Note: the PDK is modified. The flow below ran on IHP SG13G2 with a modified .lib file, in which the cells' delays, pin capacitances and power were randomly rescaled. The results are therefore not those of the original IHP SG13G2. The other PDK files (.lef, .gds, wire RC) are unchanged.

==> config.mk <==
export PLATFORM = ihp-sg13g2
export DESIGN_NAME = coherence_bus_ctrl
export DESIGN_NICKNAME = d
export VERILOG_FILES = /design/src/rtl/coherence_bus_ctrl.sv
export SDC_FILE = /design/constraint.sdc
export NUM_CORES = 1
export LEC_CHECK = 0
export BUFFER_PORTS_ARGS = -buffer_cell sg13g2_buf_2
export CAP_MARGIN = 20
export CORE_MARGIN = 24
export CORE_UTILIZATION = 43
export DETAILED_ROUTE_END_ITERATION = 6
export GPL_TIMING_DRIVEN = 0
export LIB_FILES = /design/modified/sg13g2_stdcell_typ_1p20V_25C.lib
export PLACE_DENSITY = 0.9
export SLEW_MARGIN = 20
export SYNTH_ARGS = -nofsm -noshare
export SYNTH_HDL_FRONTEND = slang
export SYNTH_SLANG_ARGS = --single-unit
==> constraint.sdc <==
create_clock -name CLK -period 2.8 [get_ports CLK]
set_input_delay 0 -clock CLK [delete_from_list [all_inputs] [get_ports CLK]]
set_output_delay 0 -clock CLK [all_outputs]
set_load 0.005 [all_outputs]
==> src/rtl/coherence_bus_ctrl.sv <==
// Dual-core coherent bus controller: arbitrates icache/dcache requests onto one RAM port,
// snoops every data read and forwards Modified data cache-to-cache with RAM write-back.
// Ports: CLK/nRST; per-core i/d requests, waits and loads; snoop controls ccwait/ccinv/
// ccsnoopaddr; RAM side ramREN/ramWEN/ramaddr/ramstore/ramload/ramstate.
module coherence_bus_ctrl #(
  parameter int CPUS   = 2,
  parameter int WORD_W = 32
) (
  input  logic                   CLK,
  input  logic                   nRST,
  input  logic [CPUS-1:0]        iREN,
  input  logic [CPUS*32-1:0]     iaddr,
  input  logic [CPUS-1:0]        dREN,
  input  logic [CPUS-1:0]        dWEN,
  input  logic [CPUS*32-1:0]     daddr,
  input  logic [CPUS*WORD_W-1:0] dstore,
  input  logic [CPUS-1:0]        ccwrite,
  input  logic [CPUS-1:0]        cctrans,
  output logic [CPUS-1:0]        iwait,
  output logic [CPUS-1:0]        dwait,
  output logic [CPUS*WORD_W-1:0] iload,
  output logic [CPUS*WORD_W-1:0] dload,
  output logic [CPUS-1:0]        ccwait,
  output logic [CPUS-1:0]        ccinv,
  output logic [CPUS*32-1:0]     ccsnoopaddr,
  output logic                   ramREN,
  output logic                   ramWEN,
  output logic [31:0]            ramaddr,
  output logic [WORD_W-1:0]      ramstore,
  input  logic [WORD_W-1:0]      ramload,
  input  logic [1:0]             ramstate
);

  localparam int GW = (CPUS > 1) ? $clog2(CPUS) : 1;

  typedef enum logic [2:0] {
    IDLE, WB, SNOOP, C2C, DRD, IRD
  } state_t;

  typedef enum logic [1:0] {
    FREE, BUSY, ACCESS, ERROR
  } ramstate_t;

  state_t        state;
  state_t        arb_nxt;
  logic [GW-1:0] gnt;
  logic [GW-1:0] rr_ptr;
  logic [GW-1:0] own;
  logic [GW-1:0] arb_idx;
  logic [GW-1:0] own_idx;
  logic [GW-1:0] rr_nxt;
  logic          arb_hit;
  logic          own_hit;
  logic          acc;

  logic [31:0]       g_daddr;
  logic [31:0]       g_iaddr;
  logic [WORD_W-1:0] g_store;
  logic [31:0]       o_daddr;
  logic [WORD_W-1:0] o_store;

  // cctrans is informational only
  logic unused_cctrans;
  assign unused_cctrans = ^cctrans;

  function automatic logic [GW-1:0] rot(
    input logic [GW-1:0] base,
    input int            i
  );
    return GW'((int'(base) + i) % CPUS);
  endfunction

  assign acc     = (ramstate == 2'(ACCESS));
  assign rr_nxt  = rot(gnt, 1);
  assign g_daddr = daddr[int'(gnt)*32 +: 32];
  assign g_iaddr = iaddr[int'(gnt)*32 +: 32];
  assign g_store = dstore[int'(gnt)*WORD_W +: WORD_W];
  assign o_daddr = daddr[int'(own)*32 +: 32];
  assign o_store = dstore[int'(own)*WORD_W +: WORD_W];

  // Later classes override earlier ones, so dWEN > dREN > iREN.
  // Descending scan leaves the core closest at/after rr_ptr.
  always_comb begin
    arb_hit = 1'b0;
    arb_idx = '0;
    arb_nxt = IDLE;
    for (int i = CPUS - 1; i >= 0; i--) begin
      if (iREN[rot(rr_ptr, i)]) begin
        arb_hit = 1'b1;
        arb_idx = rot(rr_ptr, i);
        arb_nxt = IRD;
      end
    end
    for (int i = CPUS - 1; i >= 0; i--) begin
      if (dREN[rot(rr_ptr, i)]) begin
        arb_hit = 1'b1;
        arb_idx = rot(rr_ptr, i);
        arb_nxt = SNOOP;
      end
    end
    for (int i = CPUS - 1; i >= 0; i--) begin
      if (dWEN[rot(rr_ptr, i)]) begin
        arb_hit = 1'b1;
        arb_idx = rot(rr_ptr, i);
        arb_nxt = WB;
      end
    end
  end

  // A snooped core answering with dWEN holds the block Modified.
  always_comb begin
    own_hit = 1'b0;
    own_idx = '0;
    for (int i = CPUS - 1; i >= 1; i--) begin
      if (dWEN[rot(gnt, i)]) begin
        own_hit = 1'b1;
        own_idx = rot(gnt, i);
      end
    end
  end

  always_ff @(posedge CLK or negedge nRST) begin
    if (!nRST) begin
      state  <= IDLE;
      gnt    <= '0;
      rr_ptr <= '0;
      own    <= '0;
    end else begin
      unique case (state)
        IDLE: begin
          if (arb_hit) begin
            gnt   <= arb_idx;
            state <= arb_nxt;
          end
        end
        SNOOP: begin
          if (own_hit) begin
            own   <= own_idx;
            state <= C2C;
          end else begin
            state <= DRD;
          end
        end
        WB, C2C, DRD, IRD: begin
          if (acc) begin
            state  <= IDLE;
            rr_ptr <= rr_nxt;
          end
        end
        default: state <= IDLE;
      endcase
    end
  end

  always_comb begin
    iwait       = '1;
    dwait       = '1;
    ccwait      = '0;
    ccinv       = '0;
    ccsnoopaddr = '0;
    ramREN      = 1'b0;
    ramWEN      = 1'b0;
    ramaddr     = '0;
    ramstore    = '0;
    for (int k = 0; k < CPUS; k++) begin
      iload[k*WORD_W +: WORD_W] = ramload;
      dload[k*WORD_W +: WORD_W] = ramload;
    end
    unique case (state)
      WB: begin
        ramWEN   = 1'b1;
        ramaddr  = g_daddr;
        ramstore = g_store;
        if (acc) dwait[gnt] = 1'b0;
      end
      SNOOP: begin
        for (int i = 1; i < CPUS; i++) begin
          ccwait[rot(gnt, i)] = 1'b1;
          ccinv[rot(gnt, i)]  = ccwrite[gnt];
          ccsnoopaddr[int'(rot(gnt, i))*32 +: 32] = g_daddr;
        end
      end
      C2C: begin
        ccwait[own] = 1'b1;
        ccsnoopaddr[int'(own)*32 +: 32] = g_daddr;
        ramWEN   = 1'b1;
        ramaddr  = o_daddr;
        ramstore = o_store;
        dload[int'(gnt)*WORD_W +: WORD_W] = o_store;
        if (acc) begin
          dwait[gnt] = 1'b0;
          dwait[own] = 1'b0;
        end
      end
      DRD: begin
        ramREN  = 1'b1;
        ramaddr = g_daddr;
        if (acc) dwait[gnt] = 1'b0;
      end
      IRD: begin
        ramREN  = 1'b1;
        ramaddr = g_iaddr;
        if (acc) iwait[gnt] = 1'b0;
      end
      default: ;
    endcase
  end

endmodule
==> ihp-sg13g2_excerpts/config.mk <==
# From ihp-sg13g2/config.mk (excerpt)
# A value set with ?= is a default, which the design's own settings replace.
export DONT_USE_CELLS += \
sg13g2_lgcp_1 \
sg13g2_sighold \
sg13g2_slgcp_1 \
sg13g2_dfrbp_2
export MIN_ROUTING_LAYER    ?= Metal2
export MAX_ROUTING_LAYER    ?= Metal5
==> ihp-sg13g2_excerpts/tech.lef <==
# From ihp-sg13g2/lef/sg13g2_tech.lef (excerpt)
LAYER Metal1
  TYPE ROUTING ;
  DIRECTION HORIZONTAL ;
  PITCH 0.42 ;
  WIDTH 0.16 ;
END Metal1
LAYER Metal2
  TYPE ROUTING ;
  DIRECTION VERTICAL ;
  PITCH 0.48 ;
  WIDTH 0.20 ;
END Metal2
LAYER Metal3
  TYPE ROUTING ;
  DIRECTION HORIZONTAL ;
  PITCH 0.42 ;
  WIDTH 0.20 ;
END Metal3
LAYER Metal4
  TYPE ROUTING ;
  DIRECTION VERTICAL ;
  PITCH 0.48 ;
  WIDTH 0.20 ;
END Metal4
LAYER Metal5
  TYPE ROUTING ;
  DIRECTION HORIZONTAL ;
  PITCH 0.42 ;
  WIDTH 0.20 ;
END Metal5
# From ihp-sg13g2/lef/sg13g2_stdcell.lef (excerpt)
SITE CoreSite
  CLASS CORE ;
  SIZE 0.48 BY 3.78 ;
END CoreSite
==> ihp-sg13g2_excerpts/setRC.tcl <==
# From ihp-sg13g2/setRC.tcl (excerpt)
# Resistance in kohm and capacitance in pF, per um of wire. Final timing uses extracted values instead.
set_layer_rc -layer Metal2 -resistance 2.53519E-03 -capacitance 1.69121E-04
set_layer_rc -layer Metal3 -resistance 1.54329E-03 -capacitance 1.82832E-04
set_layer_rc -layer Metal4 -resistance 6.31424E-04 -capacitance 1.66454E-04
set_layer_rc -layer Metal5 -resistance 6.84051E-04 -capacitance 8.57431E-05
set_wire_rc -signal -resistance 2.07259E-03 -capacitance 1.73072E-04
set_wire_rc -clock -resistance 2.48603E-03 -capacitance 1.44812E-04
==> ihp-sg13g2_excerpts/modified/cells.lib <==
/* modified .lib (not the original values) */
/* Excerpt of the modified library that the flow read. It holds, for a selection of cell families,
   the type with the most instances after synthesis (run 1). Some cells of the worst setup path
   after layout (run 1) are included. Some of that path's arcs have their delay table, with only the
   index points near the path's slews and loads. Where several tables fit an arc's edges, the
   slowest sets its delay; tables that set no delay on this path are left out. Further tables are
   examples, with their first few index points only. Everything else is left out. */
/* /design/modified/sg13g2_stdcell_typ_1p20V_25C.lib (modified) */
library (sg13g2_stdcell_typ_1p20V_25C) {
  delay_model : table_lookup;
  capacitive_load_unit (1,pf);
  leakage_power_unit : "1pW";
  time_unit : "1ns";
  voltage_unit : "1V";
  input_threshold_pct_fall : 50;
  input_threshold_pct_rise : 50;
  nom_voltage : 1.2;
  output_threshold_pct_fall : 50;
  output_threshold_pct_rise : 50;
  slew_lower_threshold_pct_fall : 20;
  slew_lower_threshold_pct_rise : 20;
  slew_upper_threshold_pct_fall : 80;
  slew_upper_threshold_pct_rise : 80;
  power_lut_template (POWER_7x7ds1) {
    variable_1 : input_transition_time;
    variable_2 : total_output_net_capacitance;
  }
  lu_table_template (TIMING_DELAY_7x7ds1) {
    variable_1 : input_net_transition;
    variable_2 : total_output_net_capacitance;
  }
  cell (sg13g2_a21oi_1) {
    area : 9.072;
    cell_leakage_power : 76.6996;
    pin (Y) {
      direction : "output";
      function : "!((A1*A2)+B1)";
      timing () {
        related_pin : "A1";
        timing_sense : negative_unate;
        timing_type : combinational;
        cell_rise (TIMING_DELAY_7x7ds1) {
          index_1 ("0.0186, 0.0966");
          index_2 ("0.001, 0.0234, 0.039");
          values ( \
            "0.0464411, 0.176916, 0.266049", \
            "0.0719213, 0.20905, 0.298603" \
          );
        }
      }
      internal_power () {
        related_pin : "B1";
        rise_power (POWER_7x7ds1) {
          index_1 ("0.0186, 0.0966");
          index_2 ("0.001, 0.0234, 0.039");
          values ( \
            "0.00178587, 0.00214219, 0.00210932", \
            "0.00173854, 0.00194401, 0.00198226" \
          );
        }
      }
    }
    pin (A1) {
      direction : "input";
      capacitance : 0.00265225;
    }
    pin (A2) {
      direction : "input";
      capacitance : 0.00268355;
    }
    pin (B1) {
      direction : "input";
      capacitance : 0.0025329;
    }
  }
  cell (sg13g2_and2_1) {
    area : 9.072;
    cell_leakage_power : 74.3094;
    pin (X) {
      direction : "output";
      function : "(A*B)";
      timing () {
        related_pin : "A";
        timing_sense : positive_unate;
        timing_type : combinational;
        cell_rise (TIMING_DELAY_7x7ds1) {
          index_1 ("0.0186, 0.0966, 0.174");
          index_2 ("0.001, 0.0234");
          values ( \
            "0.113369, 0.23099", \
            "0.168413, 0.287699", \
            "0.204535, 0.325233" \
          );
        }
      }
    }
    pin (A) {
      direction : "input";
      capacitance : 0.00180522;
    }
    pin (B) {
      direction : "input";
      capacitance : 0.00180065;
    }
  }
  cell (sg13g2_buf_1) {
    area : 7.2576;
    cell_leakage_power : 51.849;
    pin (X) {
      direction : "output";
      function : "A";
      timing () {
        related_pin : "A";
        timing_sense : positive_unate;
        timing_type : combinational;
        cell_rise (TIMING_DELAY_7x7ds1) {
          index_1 ("0.0186, 0.0966, 0.174");
          index_2 ("0.001, 0.0234, 0.039, 0.0648, 0.108");
          values ( \
            "0.0611321, 0.141837, 0.195436, 0.283907, 0.431692", \
            "0.102058, 0.18355, 0.237236, 0.325569, 0.47358", \
            "0.127659, 0.210058, 0.263642, 0.352123, 0.499936" \
          );
        }
      }
      internal_power () {
        related_pin : "A";
        rise_power (POWER_7x7ds1) {
          index_1 ("0.0186, 0.0966");
          index_2 ("0.001, 0.0234");
          values ( \
            "0.00514298, 0.00551198", \
            "0.00489874, 0.0052012" \
          );
        }
      }
    }
    pin (A) {
      direction : "input";
      capacitance : 0.00233129;
    }
  }
  cell (sg13g2_buf_2) {
    area : 9.072;
    pin (X) {
      direction : "output";
      function : "A";
      timing () {
        related_pin : "A";
        timing_sense : positive_unate;
        timing_type : combinational;
        cell_rise (TIMING_DELAY_7x7ds1) {
          index_1 ("0.174, 0.3294");
          index_2 ("0.001, 0.0468");
          values ( \
            "0.144812, 0.234228", \
            "0.187934, 0.282552" \
          );
        }
        cell_fall (TIMING_DELAY_7x7ds1) {
          index_1 ("0.174, 0.3294");
          index_2 ("0.001, 0.0468, 0.078");
          values ( \
            "0.149054, 0.228666, 0.272178", \
            "0.190446, 0.27591, 0.319351" \
          );
        }
      }
    }
    pin (A) {
      direction : "input";
      capacitance : 0.00269784;
    }
  }
  cell (sg13g2_dfrbpq_1) {
    area : 48.9888;
    cell_leakage_power : 234.837;
    pin (Q) {
      direction : "output";
      function : "IQ";
      timing () {
        related_pin : "CLK";
        timing_sense : non_unate;
        timing_type : rising_edge;
        cell_rise (TIMING_DELAY_7x7ds1) {
          index_1 ("0.0186, 0.0966");
          index_2 ("0.001, 0.0234");
          values ( \
            "0.200079, 0.283592", \
            "0.24817, 0.332419" \
          );
        }
      }
    }
    pin (CLK) {
      direction : "input";
      capacitance : 0.00213265;
    }
    pin (D) {
      direction : "input";
      capacitance : 0.00109311;
    }
    pin (RESET_B) {
      direction : "input";
      capacitance : 0.00391673;
    }
    ff (IQ,IQN) {
      clear : "RESET_B'";
      clocked_on : "CLK";
      next_state : "D";
    }
  }
  cell (sg13g2_inv_1) {
    area : 5.4432;
    cell_leakage_power : 56.7029;
    pin (Y) {
      direction : "output";
      function : "!(A)";
      timing () {
        related_pin : "A";
        timing_sense : negative_unate;
        timing_type : combinational;
        cell_rise (TIMING_DELAY_7x7ds1) {
          index_1 ("0.0186, 0.0966, 0.174");
          index_2 ("0.001, 0.0234");
          values ( \
            "0.0191252, 0.0789541", \
            "0.0370451, 0.118462", \
            "0.0459971, 0.149758" \
          );
        }
      }
    }
    pin (A) {
      direction : "input";
      capacitance : 0.00232263;
    }
  }
  cell (sg13g2_mux2_1) {
    area : 18.144;
    cell_leakage_power : 219.242;
    pin (X) {
      direction : "output";
      function : "(!S*A0)+(S*A1)";
      timing () {
        related_pin : "S";
        timing_sense : negative_unate;
        timing_type : combinational;
        when : "(A0 * !A1)";
        cell_fall (TIMING_DELAY_7x7ds1) {
          index_1 ("0.174, 0.3294");
          index_2 ("0.001, 0.0234");
          values ( \
            "0.318889, 0.427602", \
            "0.36924, 0.478109" \
          );
        }
      }
    }
    pin (A0) {
      direction : "input";
      capacitance : 0.00225225;
    }
    pin (A1) {
      direction : "input";
      capacitance : 0.00233653;
    }
    pin (S) {
      direction : "input";
      capacitance : 0.00409075;
    }
  }
  cell (sg13g2_nand2_1) {
    area : 7.2576;
    cell_leakage_power : 72.3086;
    pin (Y) {
      direction : "output";
      function : "!(A*B)";
      timing () {
        related_pin : "B";
        timing_sense : negative_unate;
        timing_type : combinational;
        cell_rise (TIMING_DELAY_7x7ds1) {
          index_1 ("0.0186, 0.0966");
          index_2 ("0.001, 0.0234, 0.039");
          values ( \
            "0.0439553, 0.149793, 0.22167", \
            "0.0867128, 0.221565, 0.295502" \
          );
        }
      }
      internal_power () {
        related_pin : "B";
        rise_power (POWER_7x7ds1) {
          index_1 ("0.0186, 0.0966");
          index_2 ("0.001, 0.0234, 0.039");
          values ( \
            "0.00205242, 0.00220766, 0.00218169", \
            "0.00189191, 0.00206443, 0.00206989" \
          );
        }
      }
    }
    pin (A) {
      direction : "input";
      capacitance : 0.00242418;
    }
    pin (B) {
      direction : "input";
      capacitance : 0.00250162;
    }
  }
  cell (sg13g2_nand3_1) {
    area : 9.072;
    pin (Y) {
      direction : "output";
      function : "!(A*B*C)";
      timing () {
        related_pin : "B";
        timing_sense : negative_unate;
        timing_type : combinational;
        cell_fall (TIMING_DELAY_7x7ds1) {
          index_1 ("0.0966, 0.174");
          index_2 ("0.001, 0.0234");
          values ( \
            "0.131639, 0.370288", \
            "0.160085, 0.422654" \
          );
        }
      }
    }
    pin (A) {
      direction : "input";
      capacitance : 0.00241901;
    }
    pin (B) {
      direction : "input";
      capacitance : 0.00252797;
    }
    pin (C) {
      direction : "input";
      capacitance : 0.0025025;
    }
  }
  cell (sg13g2_nor2_1) {
    area : 7.2576;
    cell_leakage_power : 61.3634;
    pin (Y) {
      direction : "output";
      function : "!(A+B)";
      timing () {
        related_pin : "A";
        timing_sense : negative_unate;
        timing_type : combinational;
        cell_rise (TIMING_DELAY_7x7ds1) {
          index_1 ("0.0186, 0.0966");
          index_2 ("0.001, 0.0234, 0.039");
          values ( \
            "0.0541128, 0.223063, 0.338878", \
            "0.0846377, 0.263212, 0.379416" \
          );
        }
      }
    }
    pin (A) {
      direction : "input";
      capacitance : 0.00249336;
    }
    pin (B) {
      direction : "input";
      capacitance : 0.00239363;
    }
  }
  cell (sg13g2_o21ai_1) {
    area : 9.072;
    cell_leakage_power : 73.4512;
    pin (Y) {
      direction : "output";
      function : "!((A1+A2)*B1)";
      timing () {
        related_pin : "A1";
        timing_sense : negative_unate;
        timing_type : combinational;
        cell_rise (TIMING_DELAY_7x7ds1) {
          index_1 ("0.0186, 0.0966");
          index_2 ("0.001, 0.0234");
          values ( \
            "0.0741941, 0.248226", \
            "0.105837, 0.284196" \
          );
        }
      }
    }
    pin (A1) {
      direction : "input";
      capacitance : 0.00229265;
    }
    pin (A2) {
      direction : "input";
      capacitance : 0.00227161;
    }
    pin (B1) {
      direction : "input";
      capacitance : 0.00218255;
    }
  }
  cell (sg13g2_or2_1) {
    area : 9.072;
    cell_leakage_power : 49.4048;
    pin (X) {
      direction : "output";
      function : "(A+B)";
      timing () {
        related_pin : "A";
        timing_sense : positive_unate;
        timing_type : combinational;
        cell_rise (TIMING_DELAY_7x7ds1) {
          index_1 ("0.0186, 0.0966");
          index_2 ("0.001, 0.0234");
          values ( \
            "0.071022, 0.15415", \
            "0.117848, 0.201635" \
          );
        }
      }
    }
    pin (A) {
      direction : "input";
      capacitance : 0.00172812;
    }
    pin (B) {
      direction : "input";
      capacitance : 0.00160798;
    }
  }
  cell (sg13g2_xor2_1) {
    area : 14.5152;
    cell_leakage_power : 83.1677;
    pin (X) {
      direction : "output";
      function : "(A^B)";
      timing () {
        related_pin : "A";
        timing_sense : non_unate;
        timing_type : combinational;
        cell_rise (TIMING_DELAY_7x7ds1) {
          index_1 ("0.0186, 0.0966, 0.174");
          index_2 ("0.001, 0.0234, 0.039");
          values ( \
            "0.0916129, 0.297441, 0.438411", \
            "0.13625, 0.349077, 0.490506", \
            "0.163566, 0.392543, 0.535156" \
          );
        }
      }
    }
    pin (A) {
      direction : "input";
      capacitance : 0.00402169;
    }
    pin (B) {
      direction : "input";
      capacitance : 0.00359493;
    }
  }
}
# results with the modified .lib
The excerpt's cells in the synthesized netlist (run 1)
{"cell_type": "a21oi_1", "count": 133, "area_um2": 1206.6}
{"cell_type": "nand2_1", "count": 100, "area_um2": 725.8}
{"cell_type": "buf_1", "count": 94, "area_um2": 682.2}
{"cell_type": "nor2_1", "count": 75, "area_um2": 544.3}
{"cell_type": "inv_1", "count": 38, "area_um2": 206.8}
{"cell_type": "nand3_1", "count": 37, "area_um2": 335.7}
{"cell_type": "and2_1", "count": 36, "area_um2": 326.6}
{"cell_type": "mux2_1", "count": 34, "area_um2": 616.9}
{"cell_type": "buf_2", "count": 28, "area_um2": 254.0}
{"cell_type": "o21ai_1", "count": 8, "area_um2": 72.6}
{"cell_type": "dfrbpq_1", "count": 6, "area_um2": 293.9}
{"cell_type": "or2_1", "count": 2, "area_um2": 18.1}
{"cell_type": "xor2_1", "count": 1, "area_um2": 14.5}
{"cell_type": "types not in the excerpt (12)", "count": 209, "area_um2": 2275.7}
{"cell_type": "all cells", "count": 801, "area_um2": 7573.7}

Worst setup path after layout (run 1), arc by arc
Extracted parasitics: loads include the wires, and delays are computed at the effective capacitance, not at the whole load.
{"block": "layout_launch", "path_kind": "register -> output", "launch_clock_arrival_ns": 0.1991}
{"cell_type": "dfrbpq_1", "pins": "CLK to Q", "edge_in_out": "rise to rise", "input_wire_delay_ns": 0.0000, "input_transition_ns": 0.0361, "fanout": 4, "load_pF": 0.0137, "cell_delay_ns": 0.2581}
{"cell_type": "buf_1", "pins": "A to X", "edge_in_out": "rise to rise", "input_wire_delay_ns": 0.0003, "input_transition_ns": 0.0821, "fanout": 3, "load_pF": 0.0206, "cell_delay_ns": 0.1654}
{"cell_type": "buf_1", "pins": "A to X", "edge_in_out": "rise to rise", "input_wire_delay_ns": 0.0003, "input_transition_ns": 0.1129, "fanout": 8, "load_pF": 0.0452, "cell_delay_ns": 0.2636}
{"cell_type": "buf_2", "pins": "A to X", "edge_in_out": "rise to rise", "input_wire_delay_ns": 0.0008, "input_transition_ns": 0.2326, "fanout": 3, "load_pF": 0.0281, "cell_delay_ns": 0.2147}
{"cell_type": "buf_1", "pins": "A to X", "edge_in_out": "rise to rise", "input_wire_delay_ns": 0.0003, "input_transition_ns": 0.0883, "fanout": 8, "load_pF": 0.0485, "cell_delay_ns": 0.2648}
{"cell_type": "mux2_1", "pins": "S to X", "edge_in_out": "rise to fall", "input_wire_delay_ns": 0.0011, "input_transition_ns": 0.2489, "fanout": 1, "load_pF": 0.0037, "cell_delay_ns": 0.3563}
{"cell_type": "nand2_1", "pins": "B to Y", "edge_in_out": "fall to rise", "input_wire_delay_ns": 0.0000, "input_transition_ns": 0.0604, "fanout": 1, "load_pF": 0.0070, "cell_delay_ns": 0.0991}
{"cell_type": "nand3_1", "pins": "B to Y", "edge_in_out": "rise to fall", "input_wire_delay_ns": 0.0001, "input_transition_ns": 0.0994, "fanout": 1, "load_pF": 0.0100, "cell_delay_ns": 0.2286}
{"cell_type": "buf_2", "pins": "A to X", "edge_in_out": "fall to fall", "input_wire_delay_ns": 0.0002, "input_transition_ns": 0.1794, "fanout": 1, "load_pF": 0.0110, "cell_delay_ns": 0.1679}
{"block": "layout_path_end", "t_arrival_ns": 2.2210, "required_time_ns": 2.8000, "slack_ns": 0.5790}

# results with the modified .lib
==> results.json, run 1 <==
{
  "path_max_fanout": 8,
  "num_rows": 34,
  "cp_slowest_cell": "mux2_1",
  "post_route_cells_drive_above_1_share": 0.4037,
  "rsz0062_at_grt": "no",
  "track_usage": 0.1689,
  "path_delay_family": "buffers and inverters",
  "p_per_area_nw_per_um2": 261.4,
  "p_sw_frac": 0.5047,
  "post-cts-setup-buffer-count": 0,
  "via_count": 7673,
  "period_minus_slack_ns": 2.221,
  "io_pins": 504,
  "intPower_uw": 1631,
  "drtPass1Iterations": 5,
  "place_ws_ns": 0.8336,
  "cts_sinks": 6,
  "ir_drop_mv": 8.053,
  "hold_path_class": "in2async",
  "maxSlewHeadroom": 0.8763,
  "max_cap_viol_count": 0,
  "setup_ws_ns": 0.5790,
  "die_area_um2": 32660,
  "avgSynthCellArea_um2": 9.457,
  "cpMostUsedCell": "buf_1",
  "ctsResizeCount": 0,
  "route.detailed.drc": 0,
  "r2r-start": "gnt",
  "grt_pass1_vias": 7350,
  "clock_skew_ns": 0.003879,
  "clkPwrFrac": 0.017,
  "routed_wl_mm": 43.93,
  "tap_cells": 0,
  "ys_warn_count": 1,
  "gp_congestion": 0.6762,
  "syn_to_final_growth_pct": 66.32,
  "synth_seq_cells": 6,
  "synth.largest_area_cell": "a21oi_1",
  "avgViaCountPerCell": 5.621,
  "path_class": "reg2out",
  "antenna_cells": 0,
  "yosys.area.top_type_share": 0.1593,
  "final_hold_viol_count": 0,
  "drv_fanout": 0,
  "startpoint": "gnt",
  "grt_overflow": 0,
  "max_freq_mhz": 450.3,
  "end_kind": "primary output",
  "core_um2": 17030,
  "fin_crit_sh": 0.7932,
  "grt_pass1_wl_mm": 61.09,
  "cts_root_buffer": "buf_4",
  "startpoint_type": "register",
  "cp.depth": 8,
  "ant_nets": 0,
  "fin_tns_setup_ns": 0,
  "port_buffers": 501,
  "die_x_um": 180.7,
  "cp.arrival_ns": 2.22,
  "crit_buf_inv": 5,
  "cp-endpoint": "ramaddr[25]",
  "critPathMaxStageDelay_ns": 0.36,
  "h-tree-depth": 1,
  "switchingPower_uw": 1662,
  "ys_seq_area_frac": 0.03881,
  "fill_cells": 917,
  "r2r_setup_slack_ns": 1.25,
  "synth_area_um2": 7575,
  "finalSetupViolCount": 0,
  "grt_max_degree": 9,
  "status": "finished clean",
  "ff2ff_path_depth": 6,
  "clkTransAtPathRegs_ns": 0.04,
  "slew_viol_final": 0,
  "cts_hold_buffers": 0,
  "ctsLongestPathBuffers": 2,
  "netlist_instances": 801,
  "die_h_um": 180.7,
  "cts_buffers": 3,
  "hpwlAfterDp_mm": 39.66,
  "synthTopCellsByArea": "a21oi_1 (16%), nand2_1 (9.6%), buf_1 (9.0%), nand2b_1 (8.9%), mux2_1 (8.1%)",
  "antenna_found_initial": 0,
  "finalCoreUtilization": 0.7400,
  "crit_chain": "buf_1 > buf_1 > buf_2 > buf_1 > mux2_1 > nand2_1 > nand3_1 > buf_2",
  "cellLeakagePower_uw": 0.2361,
  "tightestPinTransition_ns": 0.3103,
  "cp.required_ns": 2.80,
  "final_nets": 1605,
  "pwr-share-comb": 0.930,
  "cts_tree": "built",
  "crit-reg2reg-capture": "state[0]",
  "synth_nets": 1039,
  "drtIter0Drc": 616,
  "seqPwrFrac": 0.053,
  "start_util": 0.4449,
  "wire_per_inst_um": 32.18,
  "clock_latency_ns": 0.20,
  "synth_cell_types": 25
}
per-layer routing:
layer   global-route usage  share of wire  wire length (um)
Metal2              0.4110           0.49             21510
Metal5                   0        0.00052                23
Metal3              0.2684           0.44             19530
Metal4             0.01366          0.065              2868
cell type report:
cell class | instances | area [um2] | area share
buffer | 136 | 1212 | 0.09620
clock buffer | 3 | 43.55 | 0.003456
inverter | 38 | 206.8 | 0.01642
multi-input combinational | 621 | 5862 | 0.4653
sequential | 6 | 293.9 | 0.02333
timing repair buffer | 561 | 4981 | 0.3953
flip-flops by register name, indices dropped and copies added (netlist names):
signal  flops
gnt         1
own         1
rr_ptr      1
state       3
logic make-up (layout without fill, tap and decap cells):
kind of cell              Yosys count  after routing  synth area share
buffers and inverters             174            738            0.1873
and+or+nand+nor                   374            374            0.4113
xor gates and xnor gates            1              1          0.001917
AOI/OAI and AO/OA                 212            212            0.2791
DFF                                 6              6           0.03881
muxes                              34             34           0.08145
power by group through the flow:
stage          clock [uW]  sequential, uW  combinational (uW)
4_1_cts              56.1             173                3020
3_5_place_dp            0             175                3000
6_report             56.3             174                3060
3_3_place_gp            0             173                2820
2_1_floorplan           0             170                1520
5_1_grt              59.6             176                3300
worst min-delay path by stage:
stage                           end  slack (ns)  cells past startpoint
floorplan            ccsnoopaddr[0]        0.06                      2
global placement    ccsnoopaddr[10]        0.24                      4
detailed placement  ccsnoopaddr[10]        0.24                      4
CTS                             own        0.07                      3
global route                 rr_ptr        0.08                      1
finish                       rr_ptr        0.08                      1
cell usage in the layout (no fill, tap or decap):
cell type and n:
a21o_1 33, a21oi_1 133, a221oi_1 1, a22oi_1 37, and2_1 36, and3_1 2, buf_1 154, buf_2 529
buf_4 9, buf_8 8, dfrbpq_1 6, inv_1 38, mux2_1 34, nand2_1 100, nand2b_1 74, nand3_1 37
nor2_1 75, nor2b_1 38, nor2b_2 2, nor3_1 3, nor3_2 3, nor4_1 2, o21ai_1 8, or2_1 2
xor2_1 1
Yosys cell counts:
library cell  number
and2_1            36
buf_1             94
xor2_1             1
nand3_1           37
mux2_1            34
and3_1             2
nor2b_1           38
nor4_1             2
buf_4              6
a22oi_1           37
a221oi_1           1
nand2b_1          74
a21oi_1          133
dfrbpq_1           6
nor3_1             3
nand2_1          100
o21ai_1            8
nor3_2             3
or2_1              2
inv_1             38
a21o_1            33
nor2b_2            2
buf_8              8
buf_2             28
nor2_1            75
per-stage QoR:
step | area (um2) | total power (uW) | hold slack [ns] | std cells
6_report | 12600 | 3293 | 0.08475 | 1365
3_5_place_dp | 12560 | 3175 | 0.2429 | 1362
3_3_place_gp | 12120 | 2989 | 0.2407 | 1302
5_1_grt | 12600 | 3538 | 0.08381 | 1365
2_1_floorplan | 7575 | 1691 | 0.06481 | 801
4_1_cts | 12600 | 3247 | 0.07320 | 1365
(Power assumes the default switching activity.)
==> run 2: changes to the inputs <==
--- a/config.mk
+++ b/config.mk
@@ -8,11 +8,11 @@
 export BUFFER_PORTS_ARGS = -buffer_cell sg13g2_buf_2
 export CAP_MARGIN = 20
 export CORE_MARGIN = 24
-export CORE_UTILIZATION = 43
+export CORE_UTILIZATION = 36
 export DETAILED_ROUTE_END_ITERATION = 6
 export GPL_TIMING_DRIVEN = 0
 export LIB_FILES = /design/modified/sg13g2_stdcell_typ_1p20V_25C.lib
-export PLACE_DENSITY = 0.9
+export PLACE_DENSITY = 0.8
 export SLEW_MARGIN = 20
 export SYNTH_ARGS = -nofsm -noshare
 export SYNTH_HDL_FRONTEND = slang
==> constraint.sdc (replaced) <==
create_clock -name CLK -period 1.78 [get_ports CLK]
set_input_delay 0 -clock CLK [delete_from_list [all_inputs] [get_ports CLK]]
set_output_delay 0 -clock CLK [all_outputs]
set_load 0.005 [all_outputs]
# results with the modified .lib
==> run 2 against run 1 <==
  * Critical path depth rose by 2
  * Sequential cell count did not move
  * Clock skew fell by 0.0033 ns
  * Critical endpoint is now ccsnoopaddr[31]
==> results.json, run 2 (synthesis gave the netlist of run 1 again) <==
{
  "status": "finished clean",
  "hold_path_class": "in2async",
  "syn_to_final_growth_pct": 76.17,
  "switchingPower_uw": 2716,
  "maxSlewHeadroom": 0.9004,
  "cts_tree": "built",
  "path_class": "reg2out",
  "num_rows": 37,
  "pwr-share-comb": 0.927,
  "p_sw_frac": 0.4645,
  "io_pins": 504,
  "regMostFlops": "state",
  "grtUsagemetal3": 0.2355,
  "die_x_um": 193.1,
  "seqPwrFrac": 0.048,
  "grt_max_degree": 9,
  "period_minus_slack_ns": 1.714,
  "power.total_uw": 5846,
  "final_hold_viol_count": 0,
  "drv_fanout": 0,
  "clkPwrFrac": 0.026,
  "cts_sinks": 6,
  "track_usage": 0.1466,
  "tightestPinTransition_ns": 0.2497,
  "post_route_cells_drive_above_1_share": 0.4478,
  "cts_buffers": 3,
  "antenna_cells": 0,
  "mostFrequentLayoutCell": "buf_2",
  "routed_wl_mm": 44.38,
  "route.detailed.drc": 0,
  "h-tree-depth": 1,
  "slew_viol_final": 0,
  "avgViaCountPerCell": 5.552,
  "cellLeakagePower_uw": 0.3479,
  "ant_nets": 0,
  "place_ws_ns": -0.1483,
  "fin_crit_sh": 0.9627,
  "end_kind": "primary output",
  "finalSetupViolCount": 0,
  "most-common-layout-cells": "buf_2 (546), a21oi_1 (132), buf_1 (105)",
  "clkTransAtPathRegs_ns": 0.02,
  "grt_pass1_vias": 7422,
  "wire_per_inst_um": 32.21,
  "postLayoutCellArea_um2": 13340,
  "dpl_cell_area_um2": 12560,
  "drtIter0Drc": 600,
  "fill_cells": 1194,
  "final_nets": 1618,
  "ir_drop_mv": 9.977,
  "port_buffers": 501,
  "max_freq_mhz": 583.6,
  "clock_skew_ns": 0.0005653,
  "grt_util_metal4": 0.006016,
  "setup_ws_ns": 0.06638,
  "die_area_um2": 37270,
  "grt_pass1_wl_mm": 59.95,
  "cp.arrival_ns": 1.71,
  "tap_cells": 0,
  "cp.required_ns": 1.78,
  "antenna_found_initial": 0,
  "max_cap_viol_count": 0,
  "startpoint_type": "register",
  "hpwlAfterDp_mm": 39.45,
  "largest_reg_flops": 3,
  "die_h_um": 193.1,
  "core_um2": 20270,
  "cts_hold_buffers": 0,
  "ctsLongestPathBuffers": 2,
  "start_util": 0.3736,
  "drtPass1Iterations": 7,
  "p_per_area_nw_per_um2": 438.1,
  "use_metal2": 0.3588,
  "path_max_fanout": 8,
  "busiest_layer": "Metal2",
  "gp_congestion": 0.6673,
  "intPower_uw": 3130,
  "cts_root_buffer": "buf_8",
  "via_count": 7650,
  "grt_overflow": 0,
  "clock_latency_ns": 0.15
}
## run 2: changes by cell type in the layout (fill, tap and decap cells not counted), sizes merged
| cell | delta |
|---|---|
| buf | +13 |
## run 2: final cells by class
type	count	area, um2	share of cell area
plain buffers	134	1368	0.1025
clock buffers	3	70.76	0.005303
inverters	38	206.8	0.01550
repair buffers	576	5530	0.4144
multi-input cells	621	5873	0.4401
flip-flops and latches	6	295.7	0.02216
## run 2: path summary, 6_finish.rpt
check	start	to	slack [ns]	cells past startpoint
setup reg to reg	gnt	state[0]	0.48	6
setup / recovery	state[2]	ccsnoopaddr[31]	0.07	10
hold reg to reg	rr_ptr	rr_ptr	0.42	2
max in group asynchronous	nRST	own	1.63	1
hold / removal	nRST	state[2]	0.13	1
min in group CLK	dWEN[1]	own	0.14	3
## run 2: per-stage QoR
stage                     utilization  cells  hold WS [ns]  TNS [ns]
final                          0.6582   1378        0.1258         0
after global routing           0.6582   1378        0.1331   -0.1100
after CTS                      0.6325   1367        0.1253         0
after detailed placement       0.6193   1362        0.2417    -4.779
after global placement         0.5978   1302        0.2432         0
after floorplan                     -    801       0.06481         0
## run 2: worst max-delay path, cell delays in order (launching register included)
cell      delay (ns)
dfrbpq_1        0.23
buf_8           0.11
nand2b_1        0.14
buf_4           0.12
buf_8           0.11
nor3_2          0.22
buf_2           0.17
buf_2           0.17
a22oi_1         0.11
inv_1           0.06
buf_2           0.12
## run 2: metal layers
| metal | up-vias | wire length [um] | share of wire |
|---|---|---|---|
| Metal5 | - | 0 | 0 |
| Metal4 | 0 | 2240 | 0.050 |
| Metal3 | 297 | 19630 | 0.44 |
| Metal2 | 3623 | 22510 | 0.51 |
| Metal1 | 3730 | - | - |
## run 2: timing repair
action                     in CTS  in global routing
pin swaps                       9                 13
gates resized for setup        55                 74
setup endpoints to repair     163                161
gates cloned                    0                  0
setup buffers                   3                 12
## run 2: power groups by stage
stage | clock (uW) | sequential [uW] | combinational, uW
finish | 150 | 278 | 5420
global route | 159 | 282 | 5820
CTS | 151 | 272 | 4950
detailed placement | 0 | 273 | 4730
global placement | 0 | 272 | 4470
floorplan | 0 | 268 | 2390
==> run 3: changes to the inputs <==
--- a/config.mk
+++ b/config.mk
@@ -5,7 +5,7 @@
 export SDC_FILE = /design/constraint.sdc
 export NUM_CORES = 1
 export LEC_CHECK = 0
-export BUFFER_PORTS_ARGS = -buffer_cell sg13g2_buf_2
+export BUFFER_PORTS_ARGS = -buffer_cell sg13g2_buf_4
 export CAP_MARGIN = 20
 export CORE_MARGIN = 24
 export CORE_UTILIZATION = 36
# results with the modified .lib
==> run 3 against run 2 <==
  * Sequential power rose by 6%
  * Final area up 20%
  * Via count grew 0.88%
  * First-iteration DRC count is 5.3% higher
  * Sequential cell count unchanged
  * Sequential share of layout area is 0.33 points lower
  * Clock skew barely moved
  * Wire length increased by 8.4%
  * Global-route usage up 1.6 points
  * Combinational power increased by 14%
  * Highest routed layer is now Metal5
==> results.json, run 3 (synthesis gave the netlist of run 1 again) <==
{
  "max_freq_mhz": 582.7,
  "gp_congestion": 0.6593,
  "clkTransAtPathRegs_ns": 0.03,
  "drtPass1Iterations": 5,
  "regMostFlops": "state",
  "track_usage": 0.1622,
  "startpoint_type": "register",
  "cellLeakagePower_uw": 0.2674,
  "antenna_found_initial": 0,
  "period_minus_slack_ns": 1.716,
  "cts_root_buffer": "buf_8",
  "wire_per_inst_um": 34.97,
  "wl_metal3_mm": 21.62,
  "cts_tree": "built",
  "tightestPinTransition_ns": 0.2856,
  "cp.depth": 9,
  "finalSetupViolCount": 0,
  "end_kind": "primary output",
  "final_hold_viol_count": 0,
  "tap_cells": 0,
  "ant_nets": 0,
  "drtIter0Drc": 632,
  "fin_crit_sh": 0.9641,
  "avgViaCountPerCell": 5.608,
  "setup_ws_ns": 0.06393,
  "startpoint": "state[1]",
  "dpl_cell_area_um2": 15280,
  "r2r_setup_slack_ns": 0.48,
  "r2r-start": "state[1]",
  "syn_to_final_growth_pct": 111.0,
  "cp-endpoint": "ramstore[4]",
  "wl_metal2_mm": 24.53,
  "core_um2": 20270,
  "route.detailed.drc": 0,
  "via_count": 7717,
  "fin_cells": 1376,
  "antenna_cells": 0,
  "path_delay_family": "buffers and inverters",
  "max_cap_viol_count": 0,
  "clock_skew_ns": 0.0009334,
  "drv_fanout": 0,
  "crit_buf_inv": 5,
  "die_x_um": 193.1,
  "hold_path_class": "in2async",
  "fill_cells": 966,
  "p_per_area_nw_per_um2": 414.7,
  "port_buffers": 501,
  "wl_metal4_mm": 1.957,
  "grt_pass1_vias": 7529,
  "cts_buffers": 3,
  "die_area_um2": 37270,
  "fin_tns_setup_ns": 0,
  "num_rows": 37,
  "regArea_um2": 301.2,
  "largest_reg_flops": 3,
  "cp_slowest_cell": "dfrbpq_1",
  "grt_overflow": 0,
  "post_route_cells_drive_above_1_share": 0.4506,
  "mostFrequentLayoutCell": "buf_4",
  "path_class": "reg2out",
  "routed_wl_mm": 48.12,
  "start_util": 0.3736,
  "multi_input_comb_area_um2": 5868,
  "grt_pass1_wl_mm": 65.03,
  "maxSlewHeadroom": 0.8861,
  "path_max_fanout": 8,
  "status": "finished clean",
  "cp.arrival_ns": 1.72,
  "cts_sinks": 6,
  "hpwlAfterDp_mm": 43.55,
  "slew_viol_final": 0,
  "critPathMaxStageDelay_ns": 0.25,
  "final_nets": 1616,
  "ctsLongestPathBuffers": 2,
  "crit-reg2reg-capture": "state[1]",
  "place_inst": 1362,
  "cp.required_ns": 1.78,
  "clock_latency_ns": 0.15,
  "most-common-layout-cells": "buf_4 (521), a21oi_1 (133), buf_1 (102)",
  "die_h_um": 193.1,
  "place_ws_ns": -0.1583,
  "crit_chain": "buf_2 > buf_4 > nor2b_2 > a21oi_1 > buf_1 > buf_2 > nand2_1 > a21oi_1 > buf_4",
  "ir_drop_mv": 14.90,
  "ff2ff_path_depth": 6,
  "postLayoutCellArea_um2": 15980,
  "grt_max_degree": 9,
  "h-tree-depth": 1,
  "io_pins": 504
}
[run 3: layer usage]
layer,GRT usage,up-vias,share of wire
Metal5,0,-,0.00035
Metal1,-,3745,-
Metal3,0.2615,280,0.45
Metal4,0.003971,2,0.041
Metal2,0.3984,3690,0.51
[run 3: through the flow]
| stage | power [uW] | hold WS [ns] | utilization |
|---|---|---|---|
| floorplan | 2659 | 0.06481 | - |
| global placement | 5607 | 0.2389 | 0.7323 |
| CTS | 6281 | 0.09607 | 0.7683 |
| finish | 6629 | 0.09774 | 0.7884 |
| global route | 7060 | 0.09921 | 0.7884 |
| detailed placement | 5885 | 0.2432 | 0.7538 |
[run 3: power by group]
group | switching (uW) | internal [uW]
clock | 39.1 | 111
sequential | 35.4 | 259
combinational | 2790 | 3390
total | 2870 | 3760
[run 3: cell type report]
| class | count | share of cell area |
|---|---|---|
| Buffer | 132 | 0.08275 |
| Clock buffer | 3 | 0.004427 |
| Multi-Input combinational cell | 621 | 0.3671 |
| Sequential cell | 6 | 0.01884 |
| Timing Repair Buffer | 576 | 0.5140 |
| Inverter | 38 | 0.01294 |
[run 3: how the worst min path moves through the flow]
stage,startpoint,end,slack [ns],cells past startpoint
after floorplan,daddr[32],ccsnoopaddr[0],0.06,2
after global placement,ccwrite[0],ccinv[1],0.24,4
after detailed placement,ccwrite[0],ccinv[1],0.24,4
after CTS,nRST,rr_ptr,0.1,1
after global routing,nRST,rr_ptr,0.1,1
final,nRST,rr_ptr,0.1,1
[run 3: what timing repair did]
action | in CTS | in global routing
setup buffers | 4 | 11
setup endpoints to repair | 169 | 168
pin swaps | 14 | 18
hold buffers | 0 | 0
gates resized for setup | 60 | 63
cloned | 0 | 0
